## src/rtl/pkt_rx_pkg.sv

```systemverilog
// Shared types and constants for the byte-stream receive controller.
package pkt_rx_pkg;

    typedef enum logic [1:0] {
        IDLE    = 2'd0,
        COLLECT = 2'd1,
        WRITE   = 2'd2
    } rx_state_t;

    localparam logic [7:0] PKT_HDR_A      = 8'hA5;
    localparam logic [7:0] PKT_HDR_B      = 8'hC3;
    localparam int         BYTES_PER_WORD = 4;

endpackage

```

## src/rtl/pkt_rx_ctrl.sv

```systemverilog
// Receive controller: hunts for a header, gates four payload bytes into the shift buffer,
// then writes the word to RAM at an auto-incrementing address. Option: PKT_RX_CTRL_TIMEOUT_EN.
module pkt_rx_ctrl
    import pkt_rx_pkg::*;
#(
    parameter int         ADDR_W      = 4,
    parameter logic [7:0] HDR_A       = PKT_HDR_A,
    parameter logic [7:0] HDR_B       = PKT_HDR_B,
    parameter int         TIMEOUT_CYC = 64
) (
    input  logic              clk_50,
    input  logic              reset_n,
    input  logic              byte_valid,
    input  logic [7:0]        byte_in,
    output logic              buf_write_en,
    output logic              buf_header_flag,
    output logic              ram_wr,
    output logic [ADDR_W-1:0] ram_addr,
    output logic              hdr_type,
    output logic              pkt_done,
    output logic              pkt_err,
    output logic              wrapped
);

    rx_state_t         r_state;
    rx_state_t         w_next;
    logic [1:0]        r_count;
    logic [ADDR_W-1:0] r_ram_addr;
    logic              r_ram_wr;
    logic              r_hdr_type;
    logic              r_wrapped;
    logic              w_is_hdr;
    logic              w_hdr_acc;
    logic              w_last_byte;
    logic              w_timeout;

    assign w_is_hdr    = byte_valid && (byte_in == HDR_A || byte_in == HDR_B);
    // WRITE accepts a header just like IDLE so back-to-back packets lose no cycle
    assign w_hdr_acc   = (r_state == IDLE || r_state == WRITE) && w_is_hdr;
    assign w_last_byte = byte_valid && (r_count == 2'(BYTES_PER_WORD - 1));

`ifdef PKT_RX_CTRL_TIMEOUT_EN
    localparam int GAP_W = $clog2(TIMEOUT_CYC + 1);
    logic [GAP_W-1:0] r_gap;
    logic             r_pkt_err;

    assign w_timeout = (r_state == COLLECT) && !byte_valid &&
                       (r_gap == GAP_W'(TIMEOUT_CYC - 1));

    always_ff @(posedge clk_50 or negedge reset_n) begin
        if (!reset_n) begin
            r_gap     <= '0;
            r_pkt_err <= 1'b0;
        end else begin
            r_pkt_err <= w_timeout;
            if (r_state != COLLECT || byte_valid || w_timeout) r_gap <= '0;
            else                                                 r_gap <= r_gap + 1'b1;
        end
    end

    assign pkt_err = r_pkt_err;
`else
    logic w_unused_cfg;
    assign w_unused_cfg = (TIMEOUT_CYC > 0);
    assign w_timeout    = 1'b0;
    assign pkt_err      = 1'b0;
`endif

    always_ff @(posedge clk_50 or negedge reset_n) begin
        if (!reset_n) r_state <= IDLE;
        else          r_state <= w_next;
    end

    always_comb begin
        w_next = r_state;
        case (r_state)
            IDLE:    if (w_hdr_acc) w_next = COLLECT;
            COLLECT: begin
                if (w_timeout)        w_next = IDLE;
                else if (w_last_byte) w_next = WRITE;
            end
            WRITE:   w_next = w_hdr_acc ? COLLECT : IDLE;
            default: w_next = IDLE;
        endcase
    end

    always_comb begin
        buf_write_en    = 1'b0;
        buf_header_flag = 1'b0;
        case (r_state)
            COLLECT:     buf_write_en    = byte_valid;
            IDLE, WRITE: buf_header_flag = w_is_hdr;
            default:     ;
        endcase
    end

    always_ff @(posedge clk_50 or negedge reset_n) begin
        if (!reset_n) begin
            r_count    <= '0;
            r_ram_addr <= '0;
            r_ram_wr   <= 1'b0;
            r_hdr_type <= 1'b0;
            r_wrapped  <= 1'b0;
        end else begin
            r_ram_wr <= (w_next == WRITE);
            if (w_hdr_acc) begin
                r_count    <= '0;
                r_hdr_type <= (byte_in == HDR_B);
            end else if (r_state == COLLECT && byte_valid) begin
                r_count <= r_count + 1'b1;
            end
            if (r_state == WRITE) begin
                r_ram_addr <= r_ram_addr + 1'b1;
                if (&r_ram_addr) r_wrapped <= 1'b1;
            end
        end
    end

    assign ram_wr   = r_ram_wr;
    assign pkt_done = r_ram_wr;
    assign ram_addr = r_ram_addr;
    assign hdr_type = r_hdr_type;
    assign wrapped  = r_wrapped;

endmodule

```

## config.mk

```make
export PLATFORM = asap7
export DESIGN_NAME = pkt_rx_ctrl
export DESIGN_NICKNAME = d
export VERILOG_FILES = /design/src/rtl/pkt_rx_pkg.sv /design/src/rtl/pkt_rx_ctrl.sv
export SDC_FILE = /design/constraint.sdc
export NUM_CORES = 1
export LEC_CHECK = 0
export BUFFER_PORTS_ARGS = -buffer_cell BUFx4_ASAP7_75t_R
export CORE_AREA = 1.2 1.2 5.3 5.5
export CORNER = TC
export CTS_CLUSTER_SIZE = 10
export DETAILED_ROUTE_END_ITERATION = 10
export DIE_AREA = 0 0 6.5 6.7
export GPL_TIMING_DRIVEN = 0
export MAX_ROUTING_LAYER = M5
export PLACE_DENSITY = 0.76
export SETUP_SLACK_MARGIN = 20.0
export SKIP_LAST_GASP = 1
export SLEW_MARGIN = 0
export SYNTH_ARGS = -nofsm -noshare
export SYNTH_HDL_FRONTEND = slang
export SYNTH_SLANG_ARGS = --single-unit
```

## constraint.sdc

```tcl
# times in ps, capacitances in fF
create_clock -name clk_50 -period 326 [get_ports clk_50]
set_input_delay 32.6 -clock clk_50 [delete_from_list [all_inputs] [get_ports clk_50]]
set_output_delay 32.6 -clock clk_50 [all_outputs]
set_load 1 [all_outputs]
```

==> flow_summary.toml, run 1 <==
[detailed_routing]
wl_um = 136
first_pass_iters = 2
wl_per_cell_um = 1.13
detail-route-antenna-nets = 0
viasPerCell = 4.87
drc_errors = 0
vias = 584
drtIter0Drc = 7

[logic_synthesis]
synth_area_leaders = "DFFASRHQNx1, XNOR2x2, INVx1"
ys_top_cells_by_count = "INVx1, DFFASRHQNx1, XNOR2x2"
yosysSeqAreaShare_pct = 49.5
syn_area_per_cell_um2 = 0.137
yosys_register_bits = 10
synth_top_area_share_pct = 49.5
yosys.cell_types.count = 20
synthArstFlopShare_pct = 100
syn-cell-area_um2 = 7.65
synth_flop_cell = "DFFASRHQNx1"
yosysMostFrequentCell = "INVx1"
syn_inst = 56
post-synth-top-area-cell = "DFFASRHQNx1"
yosys_warnings = 1

[floorplan]
initial_core_util_pct = 46.7
coreArea_um2 = 16.4
die_width_um = 6.50
ios = 22
fp-row-count = 15
die-area_um2 = 43.6
die_y_um = 6.70

[global_route]
track_usage_pct = 5.75
gr-total-overflow = 0
grt_max_degree = 11
grt_pass1_wl_um = 234
grt_pass1_vias = 568

[setup_path]
worstPathArrival_ps = 253
max_stage_delay_ps = 75
r2r_cells = 4
critPathSlowestCell = "DFFASRHQNx1"
crit_chain = "NAND2x1, OR5x1, AOI21x1, BUFx4"
crit_family = "flip-flops"
path_depth = 4
reg2reg_slack_ps = 103
required_ps = 293
cp-endpoint = "buf_header_flag"
timing.critical_path.from = "r_state[0]"
end_kind = "output port"
start_kind = "flop"
critical_path_class = "flop to output port"
reg2reg_to = "r_state[0]"
crit_fanout = 5
crit_buf_inv = 1
rr_startpoint = "r_state[0]"

[placed_design]
gp_congestion = 0.498
postPlaceCellArea_um2 = 11.0
io_buffer_count = 20
dpl.cell_count = 115
dpl.hpwl_um = 118

[sta]
setup_viol = 0
skew_ps = 2.27
drv_slew = 0
hold_viol = 0
setup_tns_ps = 0
period_minus_slack_ps = 285
relSlewSlack_pct = 84.3
rsz0062_at_grt = "false"
fmax_mhz = 3500
worstMarginPinSlew_ps = 50.2
fin_crit_sh_pct = 87.5

[clocking]
clockBufferDepth = 2
cts_tree = "built"
insertion_delay_ps = 39
htree_levels = 1
clk_pin_slew_ps = 20
cts_setup_buffers = 0
cts_buffers = 3
clkSinkCount = 10
cts_resized = 0
root_buffer = "BUFx2"

[finish]
fillers = 96
n_antenna_cell = 0
drive_above_1_share_pct = 41.1
nets = 102
finish.utilization_pct = 69.7
fin_area_um2 = 11.4
area_growth_syn_to_layout_pct = 49.3
fin_cells = 120

[run]
drv_cap = 0

[pwr]
pwr_density_cell_nw_per_um2 = 8120
peakVddDrop_uv = 2810
leakagePower_nw = 9.11
power.total_mw = 0.0928

[outcome]
status = "completed"

[hold_path]
hp-class = "input port to asynchronous set/reset pin"
-- metrics by stage --
step	setup slack, ps	hold slack (ps)
floorplan	116	11.4
global placement	87.1	36.1
detailed placement	87.3	36.2
CTS	40.7	5.05
global route	28.5	3.17
finish	40.6	6.18
-- timing repair --
action	CTS	global route
hold endpoints to repair	10	0
setup endpoints to repair	0	0
hold buffers	1	0
-- registers in the layout, summed over array words and instances (netlist names) --
| signal | flops |
|---|---|
| pkt_done | 1 |
| r_count | 2 |
| wrapped | 1 |
| hdr_type | 1 |
| ram_addr | 4 |
| r_state | 1 |
-- cells in the final DEF (no fill, tap or decap) --
master and n:
TIEHIx1 10, XNOR2x2 4, NAND2x1 3, AO21x1 2
AND4x1 1, XOR2x2 1, AND2x2 1, AND3x1 2
INVx1 14, OR5x1 1, BUFx8 1, OA211x2 2
AOI21x1 1, OR3x1 1, OAI21x1 1, NOR2x1 3
TIELOx1 1, BUFx2 6, DFFASRHQNx1 10, BUFx4 20
OR4x1 3, OR2x2 2
-- report_power, final --
group          switching [mW]  total [mW]  internal (mW)
combinational         0.00921      0.0244         0.0152
clock                  0.0122      0.0318         0.0196
sequential            0.00439      0.0366         0.0322
-- layout make-up --
cell class	count	area [um2]	area share [%]
timing repair buffer	21	2.11	18.5
sequential	10	3.79	33.2
clock buffer	4	0.394	3.44
inverter	14	0.612	5.36
buffer	2	0.146	1.28
tap	30	0.875	7.65
multi-input combinational	28	3.02	26.4
tie	11	0.481	4.21
-- worst register-to-register path, delay by kind of cell (launching register included) --
family          cells  stage delay (ps)
compound gates      1               31
flops               1               75
simple gates        3              102
-- how the worst min path moves through the flow --
| stage | from | endpoint | slack (ps) | depth (start not counted) |
|---|---|---|---|---|
| after detailed placement | reset_n | pkt_done | 36 | 1 |
| after floorplan | reset_n | hdr_type | 11 | 0 |
| after global routing | reset_n | r_count[0] | 3 | 2 |
| after CTS | reset_n | ram_addr[1] | 5 | 2 |
| final | reset_n | r_count[0] | 6 | 2 |
| after global placement | reset_n | hdr_type | 36 | 1 |
-- layer usage --
metal | part of all wire (%) | routed length, um | vias up | GRT usage, %
M7 | 0 | 0 | - | -
M2 | 40 | 54 | 309 | 8.84
M5 | 6.6 | 9 | 0 | 2.78
M1 | - | - | 228 | -
M3 | 48 | 65 | 29 | 8.23
M6 | 0 | 0 | 0 | -
M4 | 4.4 | 6 | 18 | 1.94
-- cells by family (layout without fill, tap and decap cells) --
group,after synthesis,in the layout,share of synthesized area [%]
other,2,11,1.14
buffers and inverters,16,41,9.90
and+or+nand+nor,17,17,20.6
DFF,10,10,49.5
xor gates and xnor gates,5,5,10.5
AOI/OAI and AO/OA,6,6,8.38
(Power assumes the default switching activity.)
==> run 2, diff against run 1 <==
--- a/config.mk
+++ b/config.mk
@@ -8,6 +8,7 @@
 export BUFFER_PORTS_ARGS = -buffer_cell BUFx4_ASAP7_75t_R
 export CORE_AREA = 1.2 1.2 5.3 5.5
 export CORNER = TC
+export CTS_BUF_LIST = BUFx8_ASAP7_75t_R
 export CTS_CLUSTER_SIZE = 10
 export DETAILED_ROUTE_END_ITERATION = 10
 export DIE_AREA = 0 0 6.5 6.7
==> flow_summary.toml, run 2 (synthesis results as in run 1) <==
[setup_path]
required_ps = 293
rr_startpoint = "r_state[0]"
end_kind = "output port"
reg2reg_to = "r_state[0]"
crit_fanout = 5
reg2reg_slack_ps = 104
start_kind = "flop"
critical_path_class = "flop to output port"
worstPathArrival_ps = 254
r2r_cells = 4
timing.critical_path.from = "r_state[0]"

[sta]
hold_viol = 0
rsz0062_at_grt = "false"
setup_tns_ps = 0
relSlewSlack_pct = 84.2
fin_crit_sh_pct = 87.8
worstMarginPinSlew_ps = 50.7
period_minus_slack_ps = 286
drv_slew = 0
skew_ps = 0.936
fmax_mhz = 3490
setup_viol = 0

[floorplan]
fp-row-count = 15
die_width_um = 6.50
die-area_um2 = 43.6
die_y_um = 6.70
ios = 22
coreArea_um2 = 16.4
initial_core_util_pct = 46.7

[pwr]
intPower_mw = 0.0889
leakagePower_nw = 9.62
combPwrFrac_pct = 21.0
swShare_pct = 23.4
switchingPower_mw = 0.0271
power.total_mw = 0.116
p_clk_share_pct = 47.2
p_seq_share_pct = 31.8
pwr_density_cell_nw_per_um2 = 9880
peakVddDrop_uv = 3390

[global_route]
globalRoutem3Util_pct = 8.99
m4_usage_pct = 1.65
grt_pass1_vias = 564
gr-total-overflow = 0
gr-usage-m2_pct = 9.11
track_usage_pct = 6.15
grt_max_degree = 11
busiest_layer = "M2"
grt_pass1_wl_um = 244

[detailed_routing]
viasPerCell = 4.85
wl_m2_um = 54
first_pass_iters = 2
wl_um = 144
route.m4.wl_um = 6
wl_m3_um = 71
drc_errors = 0
drtIter0Drc = 14
wl_per_cell_um = 1.20
detail-route-antenna-nets = 0
vias = 582

[clocking]
postCtsHoldBufs = 1
cts_setup_buffers = 0
clockBufferDepth = 2
cts_buffers = 3
cts_resized = 0
cts_tree = "built"
clk_pin_slew_ps = 11
clkSinkCount = 10
insertion_delay_ps = 42
htree_levels = 1
root_buffer = "BUFx8"

[finish]
n_antenna_cell = 0
area_growth_syn_to_layout_pct = 53.3
nets = 102
mostFrequentLayoutCells = "BUFx4, INVx1, DFFASRHQNx1, TIEHIx1"
drive_above_1_share_pct = 41.1
final_common_cell = "BUFx4"
largest_reg_flops = 4

[placed_design]
dpl.hpwl_um = 118
io_buffer_count = 20
gp_congestion = 0.498

[hold_path]
hp-class = "input port to asynchronous set/reset pin"

[outcome]
status = "completed"

[run]
drv_cap = 0
==> run 2: cell types whose count changed in the layout (fill, tap and decap cells not counted) <==
cell	previous run	this run
BUFx2	6	3
BUFx8	1	4
==> run 2: critical path: stages (launching register included) <==
cell and delay [ps]:
DFFASRHQNx1 72, NAND2x1 13, OR5x1 60, AOI21x1 31
BUFx4 34
==> run 2: layout make-up <==
type,instances,area (um2)
Buffer,2,0.146
Clock buffer,4,0.700
Fill cell,92,4.67
Inverter,14,0.612
Multi-Input combinational cell,28,3.02
Sequential cell,10,3.79
Tap cell,30,0.875
Tie cell,11,0.481
Timing Repair Buffer,21,2.11
==> run 2: worst max-delay path by stage <==
stage | end | slack (ps) | cells after the start
5_1_grt | buf_header_flag | 30 | 4
6_report | buf_header_flag | 40 | 4
3_3_place_gp | buf_header_flag | 87 | 4
3_5_place_dp | buf_header_flag | 87 | 4
2_1_floorplan | r_state[0] | 116 | 4
4_1_cts | buf_header_flag | 41 | 4
==> run 2: metrics by stage <==
stage	instance area (um2)	setup WS (ps)	hold slack (ps)	util (%)	cells
3_5_place_dp	11.0	87.3	36.2	66.8	115
6_report	11.7	39.8	6.84	71.6	120
5_1_grt	11.7	30.2	7.74	71.6	120
3_3_place_gp	11.0	87.1	36.1	66.8	115
4_1_cts	11.7	40.6	6.09	71.6	120
2_1_floorplan	8.05	116	11.4	-	65
==> run 2: power groups by stage <==
stage | Sequential, mW | Clock (mW) | Combinational [mW]
CTS | 0.0369 | 0.0551 | 0.0245
global route | 0.0372 | 0.0565 | 0.0258
detailed placement | 0.0374 | 0 | 0.0241
finish | 0.0368 | 0.0548 | 0.0244
global placement | 0.0373 | 0 | 0.0241
floorplan | 0.0369 | 0 | 0.0167
==> run 2: metal layers <==
layer | vias to the layer above | part of all wire, %
M1 | 228 | -
M2 | 302 | 38
M3 | 34 | 49
M4 | 18 | 4.2
M5 | 0 | 7.6
M6 | 0 | 0
M7 | - | 0
==> run 3, diff against run 2 <==
--- a/config.mk
+++ b/config.mk
@@ -5,16 +5,19 @@
 export SDC_FILE = /design/constraint.sdc
 export NUM_CORES = 1
 export LEC_CHECK = 0
-export BUFFER_PORTS_ARGS = -buffer_cell BUFx4_ASAP7_75t_R
-export CORE_AREA = 1.2 1.2 5.3 5.5
+export BUFFER_PORTS_ARGS = -buffer_cell BUFx2_ASAP7_75t_R
+export CELL_PAD_IN_SITES_DETAIL_PLACEMENT = 2
+export CELL_PAD_IN_SITES_GLOBAL_PLACEMENT = 2
+export CORE_MARGIN = 1.2
+export CORE_UTILIZATION = 34
 export CORNER = TC
 export CTS_BUF_LIST = BUFx8_ASAP7_75t_R
 export CTS_CLUSTER_SIZE = 10
 export DETAILED_ROUTE_END_ITERATION = 10
-export DIE_AREA = 0 0 6.5 6.7
 export GPL_TIMING_DRIVEN = 0
 export MAX_ROUTING_LAYER = M5
-export PLACE_DENSITY = 0.76
+export PLACE_DENSITY_LB_ADDON = 0.1
+export RECOVER_POWER = 50
 export SETUP_SLACK_MARGIN = 20.0
 export SKIP_LAST_GASP = 1
 export SLEW_MARGIN = 0
==> flow_summary.toml, run 3 (synthesis results as in run 1) <==
[outcome]
status = "completed"

[clocking]
cts_tree = "built"
root_buffer = "BUFx8"
insertion_delay_ps = 42
cts_buffers = 3
htree_levels = 1
cts_resized = 0
clk_pin_slew_ps = 10
clockBufferDepth = 2
clkSinkCount = 10

[sta]
fmax_mhz = 3600
worstMarginPinSlew_ps = 49.8
period_minus_slack_ps = 278
finalHoldWorstSlack_ps = 7.82
hold_viol = 0
fin_crit_sh_pct = 85.2
skew_ps = 0.748
drv_slew = 0
setup_viol = 0
setup_tns_ps = 0
relSlewSlack_pct = 84.4
rsz0062_at_grt = "false"

[hold_path]
hp-class = "input port to asynchronous set/reset pin"

[detailed_routing]
drc_errors = 0
wl_m3_um = 81
wl_m2_um = 57
wl_per_cell_um = 1.31
drtIter0Drc = 3
viasPerCell = 4.79
detail-route-antenna-nets = 0
wl_um = 161
vias = 589
route.m4.wl_um = 8
first_pass_iters = 2

[global_route]
grt_pass1_vias = 662
grt_pass1_wl_um = 274
grt_max_degree = 11
globalRoutem3Util_pct = 8.96
busiest_layer = "M3"
gr-total-overflow = 0
gr-usage-m2_pct = 7.45
track_usage_pct = 5.80
m4_usage_pct = 1.90

[pwr]
leakagePower_nw = 7.96
peakVddDrop_uv = 3030
power.total_mw = 0.102
pwr_density_cell_nw_per_um2 = 9230

[setup_path]
end_kind = "output port"
start_kind = "flop"
worstPathArrival_ps = 245
crit_chain = "NAND2x1, OR5x1, AOI21x1, BUFx2"
critical_path_class = "flop to output port"
crit_fanout = 5
required_ps = 293
crit_family = "simple AND/OR/NAND/NOR gates"
critPathSlowestCell = "DFFASRHQNx1"
crit_buf_inv = 1
max_stage_delay_ps = 72

[finish]
mostFrequentLayoutCells = "BUFx2, INVx1, DFFASRHQNx1, TIEHIx1, XNOR2x2"
largest_reg_flops = 4
seqCellArea_um2 = 3.79
drive_above_1_share_pct = 40.4
multiInputGateArea_um2 = 3.02
nets = 102
final_common_cell = "BUFx2"
fillers = 164
area_growth_syn_to_layout_pct = 45.0
n_antenna_cell = 0

[floorplan]
die_y_um = 7.14
die_width_um = 7.14
die-area_um2 = 51.0
fp-row-count = 17
coreArea_um2 = 21.6
ios = 22
initial_core_util_pct = 35.5

[placed_design]
dpl.hpwl_um = 136
io_buffer_count = 20
gp_congestion = 0.481

[run]
drv_cap = 0
==> run 3: cell count changes in the layout (fill, tap and decap cells not counted), sizes merged <==
| cell | delta |
|---|---|
| BUF | -1 |
==> run 3: metal layers <==
| metal | up-vias | share of wire, % |
|---|---|---|
| M7 | - | 0 |
| M6 | 0 | 0 |
| M5 | 0 | 8.1 |
| M4 | 20 | 5.0 |
| M3 | 32 | 50 |
| M2 | 310 | 35 |
| M1 | 227 | - |
==> run 3: through the flow <==
stage / util (%) / cell area (um2) / cells / setup slack [ps]
after CTS: 51.5 / 11.1 / 123 / 46.6
after detailed placement: 48.7 / 10.5 / 119 / 92.9
after global routing: 51.5 / 11.1 / 123 / 41.3
after global placement: 48.7 / 10.5 / 119 / 92.6
final: 51.5 / 11.1 / 123 / 48.1
after floorplan: - / 8.05 / 65 / 116
==> run 3: worst register-to-register path: stages, from the launching register on <==
cell and delay [ps]:
DFFASRHQNx1 72, NAND2x1 14, OR5x1 59, AOI21x1 31, OR2x2 29
==> run 3: path summary, 6_finish.rpt <==
path | from | to | slack (ps) | depth (start not counted)
max in group asynchronous | reset_n | r_count[1] | 308 | 2
min in group clk_50 | byte_valid | pkt_done | 36 | 4
hold reg to reg | wrapped | wrapped | 55 | 1
hold / removal | reset_n | ram_addr[0] | 8 | 2
setup / recovery | r_state[0] | buf_header_flag | 48 | 4
setup reg to reg | r_state[0] | r_state[0] | 105 | 4
==> run 3: where the power goes <==
part / leakage, nW / total (mW) / internal, mW / switching, mW
Clock: 0.716 / 0.0430 / 0.0311 / 0.0119
Sequential: 1.53 / 0.0370 / 0.0324 / 0.00454
Combinational: 5.71 / 0.0225 / 0.0131 / 0.00939
==> run 3: final cells by class <==
type / count / share of cell area, %
flip-flops and latches: 10 / 34.2
multi-input cells: 28 / 27.2
repair buffers: 21 / 13.8
well taps: 34 / 8.94
inverters: 14 / 5.52
clock buffers: 3 / 4.73
tie cells: 11 / 4.34
plain buffers: 2 / 1.31
==> run 3: what timing repair did <==
item                      in CTS  in global routing
hold buffers                   1                  0
setup buffers                  0                  0
hold endpoints to repair      10                  0
